[src/rtl/neuron_mac_seq.sv]
// neuron_mac_seq
//   Sequential neuron. It accepts N_IN unsigned inputs with N_IN signed
//   Q.FRAC weights and an unsigned integer bias. It multiply-accumulates one
//   input per clock into a saturating accumulator, then applies a selectable
//   activation. The result is registered and offered on a valid/ready
//   handshake.
//
// Ports
//   clk, rst          clock; asynchronous active-high reset
//   in_valid/in_ready input handshake (in_ready high only in IDLE)
//   in_vec            N_IN x IN_W unsigned inputs, element i at [i*IN_W +: IN_W]
//   w_vec             N_IN x W_W signed weights, element i at [i*W_W +: W_W]
//   bias              unsigned integer bias, added as bias<<FRAC
//   act_sel           00 identity, 01 ReLU, 10 negate, 11 hard-sigmoid
//   out_valid/out_ready output handshake (out_valid high only in DONE)
//   out_data          signed Q(ACC_W-FRAC).FRAC result
//   overflow          saturation seen in this transaction
module neuron_mac_seq #(
  parameter int N_IN   = 4,
  parameter int IN_W   = 2,
  parameter int W_W    = 8,
  parameter int FRAC   = 4,
  parameter int BIAS_W = 3,
  parameter int ACC_W  = 16
) (
  input  logic                   clk,
  input  logic                   rst,
  input  logic                   in_valid,
  output logic                   in_ready,
  input  logic [N_IN*IN_W-1:0]   in_vec,
  input  logic [N_IN*W_W-1:0]    w_vec,
  input  logic [BIAS_W-1:0]      bias,
  input  logic [1:0]             act_sel,
  output logic                   out_valid,
  input  logic                   out_ready,
  output logic [ACC_W-1:0]       out_data,
  output logic                   overflow
);

  localparam int IDX_W  = (N_IN > 1) ? $clog2(N_IN) : 1;
  localparam int PROD_W = IN_W + W_W + 1;
  // One guard bit above the wider operand, so the raw sum can never wrap.
  localparam int SUM_W  = ((PROD_W > ACC_W) ? PROD_W : ACC_W) + 1;

  localparam logic signed [ACC_W-1:0] ACC_MAX = {1'b0, {(ACC_W-1){1'b1}}};
  localparam logic signed [ACC_W-1:0] ACC_MIN = {1'b1, {(ACC_W-1){1'b0}}};
  localparam logic signed [SUM_W-1:0] SUM_MAX = {{(SUM_W-ACC_W+1){1'b0}}, {(ACC_W-1){1'b1}}};
  localparam logic signed [SUM_W-1:0] SUM_MIN = {{(SUM_W-ACC_W+1){1'b1}}, {(ACC_W-1){1'b0}}};
  localparam logic signed [ACC_W:0]   HS_HALF = {{ACC_W{1'b0}}, 1'b1} << (FRAC-1);
  localparam logic signed [ACC_W:0]   HS_ONE  = {{ACC_W{1'b0}}, 1'b1} << FRAC;

  typedef enum logic [1:0] {S_IDLE, S_MAC, S_ACT, S_DONE} state_t;

  state_t                  state_q, state_d;
  logic [IDX_W-1:0]        idx_q, idx_d;
  logic signed [ACC_W-1:0] acc_q, acc_d;
  logic [N_IN*IN_W-1:0]    in_q, in_d;
  logic [N_IN*W_W-1:0]     w_q, w_d;
  logic [1:0]              act_q, act_d;
  logic [ACC_W-1:0]        out_data_q, out_data_d;
  logic                    overflow_q, overflow_d;

  // ---------------- MAC datapath ----------------
  logic [IN_W-1:0]          in_el;
  logic signed [W_W-1:0]    w_el;
  logic signed [PROD_W-1:0] prod;
  logic signed [SUM_W-1:0]  sum;
  logic signed [ACC_W-1:0]  mac_res;
  logic                     mac_sat;

  always_comb begin
    in_el = in_q[int'(idx_q)*IN_W +: IN_W];
    w_el  = w_q[int'(idx_q)*W_W +: W_W];
    // Zero-extend the unsigned input by one bit so the product is a true
    // signed multiply.
    prod  = $signed({1'b0, in_el}) * w_el;
    sum   = {{(SUM_W-ACC_W){acc_q[ACC_W-1]}}, acc_q}
          + {{(SUM_W-PROD_W){prod[PROD_W-1]}}, prod};
    mac_sat = 1'b0;
    if (sum > SUM_MAX) begin
      mac_res = ACC_MAX;
      mac_sat = 1'b1;
    end else if (sum < SUM_MIN) begin
      mac_res = ACC_MIN;
      mac_sat = 1'b1;
    end else begin
      mac_res = sum[ACC_W-1:0];
    end
  end

  // ---------------- activation ----------------
  logic signed [ACC_W:0] acc_wide, hs;
  logic [ACC_W-1:0]      act_res;
  logic                  act_ovf;

  always_comb begin
    acc_wide = {acc_q[ACC_W-1], acc_q};
    // Hard sigmoid y = x/4 + 0.5, evaluated one bit wider than acc.
    hs       = (acc_wide >>> 2) + HS_HALF;
    act_ovf  = 1'b0;
    case (act_q)
      2'b00: act_res = acc_q;
      2'b01: act_res = acc_q[ACC_W-1] ? '0 : acc_q;
      2'b10: begin
        // The most negative value has no positive twin; clamp and flag it.
        if (acc_q == ACC_MIN) begin
          act_res = ACC_MAX;
          act_ovf = 1'b1;
        end else begin
          act_res = -acc_q;
        end
      end
      default: begin
        if (hs < 0)            act_res = '0;
        else if (hs > HS_ONE)  act_res = HS_ONE[ACC_W-1:0];
        else                   act_res = hs[ACC_W-1:0];
      end
    endcase
  end

  // ---------------- control ----------------
  always_comb begin
    // NOTE: every variable gets its hold value first, so no path through the
    // case below can leave one unassigned and infer a latch.
    state_d    = state_q;
    idx_d      = idx_q;
    acc_d      = acc_q;
    in_d       = in_q;
    w_d        = w_q;
    act_d      = act_q;
    out_data_d = out_data_q;
    overflow_d = overflow_q;

    case (state_q)
      S_IDLE: begin
        if (in_valid) begin
          in_d       = in_vec;
          w_d        = w_vec;
          act_d      = act_sel;
          acc_d      = ACC_W'(bias) << FRAC;
          idx_d      = '0;
          overflow_d = 1'b0;
          state_d    = S_MAC;
        end
      end
      S_MAC: begin
        acc_d = mac_res;
        if (mac_sat) overflow_d = 1'b1;
        idx_d = idx_q + IDX_W'(1);
        if (idx_q == IDX_W'(N_IN-1)) state_d = S_ACT;
      end
      S_ACT: begin
        out_data_d = act_res;
        if (act_ovf) overflow_d = 1'b1;
        state_d    = S_DONE;
      end
      default: begin
        if (out_ready) state_d = S_IDLE;
      end
    endcase
  end

  always_ff @(posedge clk or posedge rst) begin
    if (rst) begin
      // NOTE: all state uses non-blocking assignment so every flop updates
      // from pre-edge values; the captured operands are reset as well so the
      // block leaves reset fully defined.
      state_q    <= S_IDLE;
      idx_q      <= '0;
      acc_q      <= '0;
      in_q       <= '0;
      w_q        <= '0;
      act_q      <= '0;
      out_data_q <= '0;
      overflow_q <= 1'b0;
    end else begin
      state_q    <= state_d;
      idx_q      <= idx_d;
      acc_q      <= acc_d;
      in_q       <= in_d;
      w_q        <= w_d;
      act_q      <= act_d;
      out_data_q <= out_data_d;
      overflow_q <= overflow_d;
    end
  end

  // Handshake flags decode the registered state only.
  assign in_ready  = (state_q == S_IDLE);
  assign out_valid = (state_q == S_DONE);
  assign out_data  = out_data_q;
  assign overflow  = overflow_q;

endmodule

[config.mk]
export PLATFORM = ihp-sg13g2
export DESIGN_NAME = neuron_mac_seq
export DESIGN_NICKNAME = d
export VERILOG_FILES = /design/src/rtl/neuron_mac_seq.sv
export SDC_FILE = /design/constraint.sdc
export NUM_CORES = 1
export LEC_CHECK = 0
export BUFFER_PORTS_ARGS = -buffer_cell sg13g2_buf_2
export CAP_MARGIN = 20
export CORE_MARGIN = 25
export CORE_UTILIZATION = 55
export CTS_BUF_LIST = sg13g2_buf_4
export CTS_CLUSTER_DIAMETER = 150
export CTS_CLUSTER_SIZE = 7
export DETAILED_ROUTE_END_ITERATION = 10
export PLACE_DENSITY = 0.75
export SKIP_CTS_REPAIR_TIMING = 1
export SYNTH_ARGS = -nofsm -noshare
export SYNTH_HDL_FRONTEND = slang
export SYNTH_SLANG_ARGS = --single-unit
[constraint.sdc]
create_clock -name clk -period 2.76 [get_ports clk]
set_clock_uncertainty 0.2 [all_clocks]
set_input_delay 0.552 -clock clk [delete_from_list [all_inputs] [get_ports clk]]
set_output_delay 0.552 -clock clk [all_outputs]
set_load 0.02 [all_outputs]
; ---- Word level (Yosys, flattened, before mapping)
; Cells that the tools add are included.
[totals]
reg_bits = 79
ramBits = 0
word_cells = 62
romBits = 0
out_inout_bits = 19
latch_bits = 0
input_bits = 49
n_memories = 0
[op_classes]
n_bitwise = 0
order_cmp = 4
n_shift = 2
muxes = 23
add_sub_neg = 4
n_reduce_logical = 9
n_div = 0
multipliers = 1
n_eq_ne = 11
[op_table]
columns = op, n
row1 = 16-bit 2-to-1 mux, 6
row2 = 16-bit one-hot mux with 3 select lines, 1
row3 = 16-bit one-hot mux with 2 select lines, 1
row4 = 32-bit by 6-bit variable part select with 8-bit output, 1
row5 = 16-bit by 11-bit adder with 17-bit output, 1
row6 = "17-bit by 16-bit greater-than comparator with 1-bit output, second input constant", 1
row7 = "17-bit by 16-bit < comparator with 1-bit output, second input constant", 1
row8 = "16-bit == test, second input constant", 1
row9 = 16-bit negator, 1
row10 = "14-bit by 5-bit adder with 15-bit output, second input constant", 1
row11 = "15-bit by 6-bit greater-than comparator with 1-bit output, second input constant", 1
row12 = "15-bit by 1-bit < comparator with 1-bit output, second input constant", 1
row13 = 15-bit 2-to-1 mux, 1
row14 = 3-bit by 8-bit multiplier with 11-bit output, 1
row15 = "2-bit == test, second input constant", 4
row16 = 2-bit 2-to-1 mux, 4
row17 = "2-bit inequality test, second input constant", 4
row18 = 8-bit by 4-bit variable part select with 2-bit output, 1
row19 = 1-bit 2-to-1 mux, 7
row20 = 2-bit one-hot mux with 3 select lines, 1
row21 = "2-bit by 1-bit == test with 1-bit output, second input constant", 2
row22 = 2-bit zero test, 2
row23 = 2-bit one-hot mux with 2 select lines, 1
row24 = 2-bit AND reduction, 2
row25 = 7 further kinds, 7

; ---- Longest topological paths before layout
; Gate-level depths: netlist (run 1).
[logic_depth]
word_depth = 8
ltp_mapped = 18

; ---- Least setup slack after synthesis (run 1)
; OpenSTA, ideal clock, no wires.
[synth_timing]
kind = reg-to-reg
startpoint = register idx_q[0]
endpoint = register acc_q[7]
required_time_ps = 2427
slack_ps = 217
setup_time_ps = 133
path_stages_with_launch = 15
arrival_ps = 2210
path_cell_list = dfrbpq_1 > buf_16 > buf_16 > mux4_1 > nand3b_1 > a21oi_1 > mux2_1 > a21oi_1 > nand4_1 > nor3_2 > nor3_2 > mux2_2 > xnor2_1 > o21ai_1 > a22oi_1
[synth_between]
elab_chain_len = 7
elab_cells_between_ends = 9
classes_between = 1 x add/sub / 1 x mul / 2 x order compare / 2 x shift / 3 x mux
[synth_lines]
columns = item, line_no
row1 = start: declaration, 55  ; logic [IDX_W-1:0] idx_q, idx_d;
row2 = start signal: assignment, 178  ; idx_q <= idx_d;
row3 = 32-bit by 6-bit variable part select with 8-bit output or 8-bit by 4-bit variable part select with 2-bit output (tied branches), "73, 72"
row4 = 3-bit by 8-bit multiplier with 11-bit output *, 76  ; prod = $signed({1'b0, in_el}) * w_el;
row5 = 16-bit by 11-bit adder with 17-bit output *, 78  ; + {{(SUM_W-PROD_W){prod[PROD_W-1]}}, prod};
row6 = 17-bit by 16-bit < comparator with 1-bit output, 83  ; end else if (sum < SUM_MIN) begin
row7 = 16-bit 2-to-1 mux, 83
row8 = 16-bit 2-to-1 mux *, 80  ; if (sum > SUM_MAX) begin
row9 = 16-bit one-hot mux with 2 select lines *, 134  ; case (state_q)
row10 = end signal: assignment, 170  ; acc_q <= '0;
row11 = end signal: assignment, 179  ; acc_q <= acc_d;
row12 = end: declaration, 56  ; logic signed [ACC_W-1:0] acc_q, acc_d;
; Mark *: on every way between the ends. The rest lies on a longest branch, timed or not.
; A chain may end at the register's enable or synchronous reset.

; ---- Worst setup path in the final report (run 1)
; Ends and elaborated chain as after synthesis.

==> results.yml, run 1 <==
clock_tree:
  cts_buffer_depth: 2
  h-tree-depth: 4
  cts_root_buffer: "buf_4"
  cts_buffers: 17
  cts_tree: "done"
  cts.sinks: 79
  clk_latency_ns: 0.28
  path_clk_slew_ns: 0.05
floorplan:
  die_x_microns: 185
  io_pins: 68
  chipHeight_microns: 185
  initial_utilization_pct: 56.4
  fp.coreArea_sq_um: 17800
  tap_cells: 0
  core.rowCount: 35
  dieArea_sq_um: 34200
min_path:
  hold_class: "register to register"
logic_synthesis:
  synth-compound-area-share_pct: 16.7
  synth-simple-area-share_pct: 21.7
  synth_mux_area_share_pct: 12.7
  seq_area_frac_synth_pct: 38.6
  synth_top_flop_cell: "dfrbpq_1"
  yosysWarnings: 1
  syn_inst: 648
  syn_nets: 697
  ys_seq_elements: 79
  postSynthAreaPerCell_sq_um: 15.5
  ys_types: 36
  synth_comb_area_leader: "simple AND/OR/NAND/NOR gates"
  syn_area_sq_um: 10000
  synth_xor_area_share_pct: 2.32
timing:
  maxSlewHeadroom_pct: 83.3
  worst_pin_slew_ns: 0.419
  timing.final.crit_share_pct: 97.2
  drv_fanout: 1
  fmax_mhz: 373
  slew_viol_final: 0
  setup_viol: 0
  hold_viol: 0
  rsz0062_at_grt: "yes"
  period_minus_slack_ns: 2.68
grt:
  grt_overflow: 0
  antenna_found_initial: 0
  grt_use_total_pct: 8.39
  grt_pass1_vias: 5094
  grt_pass1_wl_mm: 33.2
  grt_max_degree: 17
detailed_routing:
  drt_iter0_markers: 448
  wl_mm: 21.7
  routed_via_density: 6.59
  firstDrtPassIters: 5
  ant_nets: 0
  wl_per_cell_microns: 26.4
  drc: 0
  vias: 5411
outcome:
  violations: "max-fanout violations"
  status: "finished, violations left"
critical_path:
  cp_data_required_time_ns: 2.71
  cp.arrival_ns: 2.63
  worstPathMaxFanout: 5
  crit_type: "register to register"
  cp-start-kind: "register"
  setup.worst_path.end_class: "register"
finish:
  drive_above_1_share_pct: 17.1
  ff_latch_area_sq_um: 3870
  multi_input_area_sq_um: 5400
  layout.nets: 871
  fillerInstances: 911
  antenna_cells: 0
  final_cells: 821
  syn2layout_area_growth_pct: 15.0
place:
  dp_cells: 765
  hpwlAfterDp_mm: 17.3
  gp_congestion: 0.537
  port_buffers: 67
run:
  maxCapViolCount: 0
==> registers in the layout (all words and copies together), names as in the netlist <==
register and count:
w_q 32, acc_q 16, out_data 16, in_q 8
act_q 2, idx_q 2, state_q 2, overflow 1
==> final cells by class <==
cell class / instances / area share [%]
clock inverters: 1 / 0.0472
inverters: 31 / 1.46
clock buffers: 17 / 2.14
flip-flops and latches: 79 / 33.6
multi-input cells: 481 / 46.8
repair buffers: 212 / 15.9
==> critical path, cell delays in order (launching register included) <==
cell and delay, ns:
dfrbpq_2 0.23, buf_8 0.11, mux4_1 0.24, buf_1 0.14, nand2_1 0.11, nand3_1 0.06
a21o_1 0.13, nand4_1 0.12, buf_2 0.11, buf_1 0.08, a21oi_2 0.08, a221oi_1 0.11
nor3_2 0.11, mux2_2 0.22, xnor2_1 0.13, o21ai_1 0.25, a22oi_1 0.13
==> cells in the final DEF, fill, tap and decap left out, types with 16 or more instances in the layout <==
| cell | netlist | routed |
|---|---|---|
| inv_1 | 31 | 32 |
| a21o_1 | 17 | 17 |
| a221oi_1 | 17 | 17 |
| buf_4 | 4 | 18 |
| mux2_1 | 48 | 48 |
| and2_1 | 22 | 21 |
| nand2b_1 | 16 | 16 |
| dfrbpq_1 | 79 | 77 |
| nand2_1 | 63 | 60 |
| a22oi_1 | 20 | 20 |
| buf_1 | 40 | 110 |
| a21oi_1 | 33 | 29 |
| nor2_1 | 41 | 41 |
| o21ai_1 | 72 | 72 |
| buf_2 | 5 | 95 |
| nand3_1 | 26 | 26 |
==> synthesized netlist by cell type (3+ instances only) <==
master | number | area share [%]
and2_1 | 22 | 2.0
and3_1 | 6 | 0.76
nor2b_1 | 10 | 0.91
xnor2_1 | 13 | 1.9
nand3_1 | 26 | 2.4
or2_1 | 7 | 0.63
nand3b_1 | 8 | 1.0
a22oi_1 | 20 | 2.2
xor2_1 | 3 | 0.43
mux4_1 | 10 | 3.8
buf_4 | 4 | 0.58
nor4_1 | 6 | 0.65
nor3_2 | 3 | 0.49
or3_1 | 9 | 1.1
a221oi_1 | 17 | 2.5
mux2_1 | 48 | 8.7
nand2b_1 | 16 | 1.4
buf_8 | 6 | 1.4
inv_1 | 31 | 1.7
o21ai_1 | 72 | 6.5
nand2_1 | 63 | 4.6
dfrbpq_1 | 79 | 39
a21o_1 | 17 | 2.2
buf_2 | 5 | 0.45
nor3_1 | 14 | 1.3
buf_1 | 40 | 2.9
a21oi_1 | 33 | 3.0
nor2_1 | 41 | 3.0
nand4_1 | 10 | 1.1
==> cells by family (layout without fill, tap and decap cells) <==
family,Yosys count,in the layout
buffers and inverters,88,261
xor gates and xnor gates,16,16
DFF,79,79
and+or+nand+nor,244,244
muxes,59,59
AOI/OAI and AO/OA,162,162
==> worst paths after layout <==
path | start | end | slack (ns) | cells past startpoint
worst max-delay path | idx_q[0]$_DFFE_PP0P_ | acc_q[7]$_DFFE_PP0P_ | 0.08 | 16
worst min-delay path | out_data[13]$_DFFE_PP0P_ | out_data[13]$_DFFE_PP0P_ | 0.08 | 2
worst max register to register | idx_q[0]$_DFFE_PP0P_ | acc_q[7]$_DFFE_PP0P_ | 0.08 | 16
worst min register to register | out_data[13]$_DFFE_PP0P_ | out_data[13]$_DFFE_PP0P_ | 0.08 | 2
max in group asynchronous | rst | out_data[15]$_DFFE_PP0P_ | 1.41 | 4
min in group asynchronous | rst | w_q[29]$_DFFE_PP0P_ | 0.38 | 2
==> per-layer routing <==
metal | routed length (microns) | GRT usage, % | up-vias | share of wire, %
Metal1 | - | - | 2704 | -
Metal2 | 11100 | 21.9 | 2414 | 51
Metal3 | 8860 | 12.3 | 291 | 41
Metal4 | 1710 | 0.515 | 2 | 7.9
Metal5 | 13 | 0 | - | 0.060
==> stage by stage <==
step	instance area (sq um)	worst slack (ns)	util (%)	hold slack, ns	TNS, ns
2_1_floorplan	10000	0.217	-	0.0986	0
3_3_place_gp	10900	0.0883	61.1	0.0707	0
3_5_place_dp	10900	-0.0524	61.1	0.0749	-0.234
4_1_cts	11100	-0.0604	62.5	0.0864	-0.371
5_1_grt	11500	-0.118	64.8	0.104	-0.989
6_report	11500	0.0764	64.8	0.0815	0
Power of run 1 is left out: the tool's default activity adds up to more than one toggle a clock period on the data nets, which glitch-free logic cannot reach.
==> run 2: changes to the inputs <==
CAP_MARGIN = 5   (was 20)
CELL_PAD_IN_SITES_DETAIL_PLACEMENT = 0   (was default)
CELL_PAD_IN_SITES_GLOBAL_PLACEMENT = 1   (was default)
CORE_UTILIZATION = 48   (was 55)
PLACE_DENSITY = 0.81   (was 0.75)
==> results.yml, run 2 (synthesis gave the netlist of run 1 again) <==
floorplan:
  tap_cells: 0
  die_x_microns: 195
  core.rowCount: 37
  chipHeight_microns: 195
  io_pins: 68
  initial_utilization_pct: 49.8
  fp.coreArea_sq_um: 20100
  dieArea_sq_um: 37800
place:
  preCtsSetupSlack_ns: -0.0405
  port_buffers: 67
  gp_congestion: 0.518
  hpwlAfterDp_mm: 17.5
finish:
  largest-register: "w_q"
  layout.nets: 857
  largest_reg_flops: 32
  antenna_cells: 0
  fin_util_pct: 56.8
  syn2layout_area_growth_pct: 14.0
  layout_commonest_cell: "buf_1"
  drive_above_1_share_pct: 15.6
  final_cell_mix: "buf_1, buf_2, dfrbpq_1, o21ai_1, nand2_1"
  fillerInstances: 1155
clock_tree:
  h-tree-depth: 4
  cts.sinks: 79
  clk_latency_ns: 0.29
  path_clk_slew_ns: 0.04
  cts_root_buffer: "buf_4"
  cts_tree: "done"
  cts_buffers: 17
  cts_buffer_depth: 2
outcome:
  violations: "max-fanout violations"
  status: "finished, violations left"
grt:
  grt_use_metal3_pct: 11.6
  antenna_found_initial: 0
  grt_pass1_wl_mm: 33.2
  gr-usage-metal2_pct: 19.1
  grt_overflow: 0
  grt_pass1_vias: 4960
  grt_use_total_pct: 7.48
  grt_max_degree: 17
  grt_util_metal4_pct: 0.0114
  busiest_layer: "Metal2"
timing:
  period_minus_slack_ns: 2.70
  rsz0062_at_grt: "yes"
  hold_viol: 0
  maxSlewHeadroom_pct: 82.9
  fmax_mhz: 371
  slew_viol_final: 0
  setup_viol: 0
  worst_pin_slew_ns: 0.428
  timing.final.ws_setup_ns: 0.0639
  drv_fanout: 1
  timing.final.crit_share_pct: 97.7
critical_path:
  reg2reg_slack_ns: 0.06
  worstPathMaxFanout: 7
  max_stage_delay_ns: 0.26
  cp_data_required_time_ns: 2.71
  crit_chain: "buf_8 > mux4_1 > buf_2 > and2_1 > nor2b_1 > a221oi_1 > buf_2 > a22oi_1 > a221oi_1 > buf_2 > nor3_2 > nor3_2 > mux2_2 > xnor2_1 > o21ai_1 > a22oi_1"
  cpMostUsedCell: "buf_2"
  crit_type: "register to register"
  cp-start-kind: "register"
  crit_slowest_cell: "mux4_1"
  cp.arrival_ns: 2.65
  setup.worst_path.end_class: "register"
detailed_routing:
  drt_iter0_markers: 436
  wl_metal4_microns: 910
  wl_per_cell_microns: 27.1
  dr_wl_metal3_mm: 9.27
  drc: 0
  wirelength_metal2_mm: 11.7
  vias: 5260
  ant_nets: 0
  routed_via_density: 6.52
  firstDrtPassIters: 7
  wl_mm: 21.9
min_path:
  hold_class: "register to register"
run:
  maxCapViolCount: 0
==> run 2: area by class of cell <==
class / count / area (sq um) / area share, %
Clock inverter: 1 / 5.44 / 0.0476
Timing Repair Buffer: 198 / 1740 / 15.3
Sequential cell: 79 / 3870 / 33.9
Multi-Input combinational cell: 481 / 5390 / 47.2
Clock buffer: 17 / 247 / 2.16
Inverter: 31 / 169 / 1.48
==> run 2: worst max-delay path: cells and delay by family (launching register included) <==
family | cells | cell delay (ns)
AOI/OAI and AO/OA | 5 | 0.75
xor gates and xnor gates | 1 | 0.14
muxes | 2 | 0.48
buffers and inverters | 4 | 0.48
and+or+nand+nor | 4 | 0.33
DFF | 1 | 0.20
==> run 2: routing by layer <==
layer   share of wire (%)  up-vias
Metal1                  -     2678
Metal2                 53     2422
Metal3                 42      160
Metal4                4.2        0
Metal5                  0        -
==> run 2: final timing paths <==
kind                                               from                 endpoint  cells after the start
worst max-delay path               idx_q[1]$_DFFE_PP0P_     acc_q[7]$_DFFE_PP0P_                     16
worst min-delay path            out_data[2]$_DFFE_PP0P_  out_data[2]$_DFFE_PP0P_                      2
worst max register to register     idx_q[1]$_DFFE_PP0P_     acc_q[7]$_DFFE_PP0P_                     16
worst min register to register  out_data[2]$_DFFE_PP0P_  out_data[2]$_DFFE_PP0P_                      2
max in group asynchronous                           rst      in_q[1]$_DFFE_PP0P_                      4
min in group asynchronous                           rst     acc_q[9]$_DFFE_PP0P_                      2
==> run 2: stage by stage <==
step	TNS, ns	instances	cell area, sq um	hold WS (ns)
after CTS	-0.431	760	10900	0.0890
after global placement	0	742	10700	0.0708
after global routing	-0.829	807	11400	0.102
final	0	807	11400	0.0840
after detailed placement	-0.150	742	10700	0.0780
after floorplan	0	648	10000	0.0986
Power of run 2 is left out for the same reason.
==> run 3: changes to the inputs <==
==> constraint.sdc (replaced) <==
create_clock -name clk -period 2.76 [get_ports clk]
set_clock_uncertainty 0.2 [all_clocks]
set_input_delay 0.414 -clock clk [delete_from_list [all_inputs] [get_ports clk]]
set_output_delay 0.414 -clock clk [all_outputs]
set_load 0.02 [all_outputs]
==> results.yml, run 3 (synthesis gave the netlist of run 1 again) <==
critical_path:
  max_stage_delay_ns: 0.30
  crit_slowest_cell: "mux4_1"
  setup.worst_path.end_class: "register"
  reg2reg_to: "acc_q[12]$_DFFE_PP0P_"
  rr_startpoint: "idx_q[0]$_DFFE_PP0P_"
  critPathTopFamily: "simple AND/OR/NAND/NOR gates"
  cp_num_buf_inv: 4
  cp-start-kind: "register"
  reg2regPathDepth: 16
  cp.arrival_ns: 2.63
  crit_type: "register to register"
  worstPathMaxFanout: 7
  crit_chain: "buf_8 > mux4_1 > buf_1 > nand3b_1 > nor2b_2 > xnor2_1 > buf_2 > nor2_2 > nand2b_1 > o21ai_1 > nor3_2 > mux2_2 > xnor2_1 > buf_2 > a221oi_1 > or3_1"
  reg2reg_slack_ns: 0.09
  cp_data_required_time_ns: 2.73
floorplan:
  fp.coreArea_sq_um: 20100
  io_pins: 68
  core.rowCount: 37
  dieArea_sq_um: 37800
  die_x_microns: 195
  chipHeight_microns: 195
  initial_utilization_pct: 49.8
  tap_cells: 0
grt:
  grt_use_total_pct: 7.53
  grt_overflow: 0
  grt_pass1_vias: 5017
  antenna_found_initial: 0
  grt_max_degree: 17
  grt_pass1_wl_mm: 33.6
outcome:
  violations: "max-fanout violations"
  status: "finished, violations left"
detailed_routing:
  vias: 5238
  firstDrtPassIters: 5
  drt_iter0_markers: 384
  wl_mm: 22.0
  wl_per_cell_microns: 27.4
  routed_via_density: 6.52
  ant_nets: 0
  drc: 0
timing:
  timing.final.crit_share_pct: 96.6
  setup_viol: 0
  period_minus_slack_ns: 2.67
  slew_viol_final: 0
  whs_ns: 0.0812
  drv_fanout: 1
  maxSlewHeadroom_pct: 84.2
  fmax_mhz: 375
  hold_viol: 0
  rsz0062_at_grt: "yes"
  worst_pin_slew_ns: 0.397
clock_tree:
  h-tree-depth: 4
  clk_latency_ns: 0.28
  cts_buffer_depth: 2
  cts_tree: "done"
  cts.sinks: 79
  path_clk_slew_ns: 0.05
  cts_buffers: 17
  cts_root_buffer: "buf_4"
finish:
  fillerInstances: 1101
  drive_above_1_share_pct: 16.6
  fin_util_pct: 56.5
  layout.nets: 853
  largest-register: "w_q"
  antenna_cells: 0
  largest_reg_flops: 32
  layout_commonest_cell: "buf_1"
  final_cell_mix: "buf_1, buf_2, dfrbpq_1, o21ai_1, nand2_1"
  syn2layout_area_growth_pct: 13.6
min_path:
  hold_depth: 2
  hp-start: "out_ready"
  hold_class: "input pin to register"
  hold_end: "state_q[1]$_DFFE_PP0P_"
place:
  gp_congestion: 0.516
  port_buffers: 67
  hpwlAfterDp_mm: 17.4
run:
  maxCapViolCount: 0
run 3: cell count changes in the layout (fill, tap and decap cells not counted), moves of 2 or more:
cell | before | now
buf_1 | 108 | 101
nor2_2 | 0 | 2
buf_2 | 81 | 85
nor2_1 | 41 | 39
run 3: layout make-up:
type | count | area, sq um | area share, %
flip-flops and latches | 79 | 3870 | 34.0
clock inverters | 1 | 5.44 | 0.0478
inverters | 31 | 169 | 1.48
repair buffers | 194 | 1680 | 14.8
clock buffers | 17 | 247 | 2.17
multi-input cells | 481 | 5410 | 47.5
run 3: per-layer routing:
layer | up-vias | wire, microns | part of all wire, % | GRT usage, %
Metal4 | 2 | 865 | 3.9 | 0.160
Metal2 | 2402 | 11800 | 54 | 19.2
Metal3 | 163 | 9260 | 42 | 11.6
Metal1 | 2671 | - | - | -
Metal5 | - | 45 | 0.20 | 0
run 3: worst max-delay path by stage:
stage | start | to | slack, ns | depth (start not counted)
6_report | idx_q[0]$_DFFE_PP0P_ | acc_q[12]$_DFFE_PP0P_ | 0.09 | 16
5_1_grt | idx_q[0]$_DFFE_PP0P_ | acc_q[12]$_DFFE_PP0P_ | -0.06 | 17
4_1_cts | idx_q[0]$_DFFE_PP0P_ | acc_q[6]$_DFFE_PP0P_ | -0.05 | 16
3_5_place_dp | idx_q[0]$_DFFE_PP0P_ | acc_q[6]$_DFFE_PP0P_ | -0.03 | 16
3_3_place_gp | idx_q[0]$_DFFE_PP0P_ | acc_q[6]$_DFFE_PP0P_ | 0.02 | 16
2_1_floorplan | idx_q[0]$_DFFE_PP0P_ | acc_q[7]$_DFFE_PP0P_ | 0.22 | 14
run 3: per-stage QoR:
step | std cells | area (sq um) | setup TNS [ns] | worst slack (ns)
finish | 803 | 11400 | 0 | 0.0945
global route | 803 | 11400 | -0.568 | -0.0615
floorplan | 648 | 10000 | 0 | 0.217
CTS | 757 | 10900 | -0.295 | -0.0531
detailed placement | 739 | 10700 | -0.129 | -0.0332
global placement | 739 | 10700 | 0 | 0.0242
Power of run 3 is left out for the same reason.
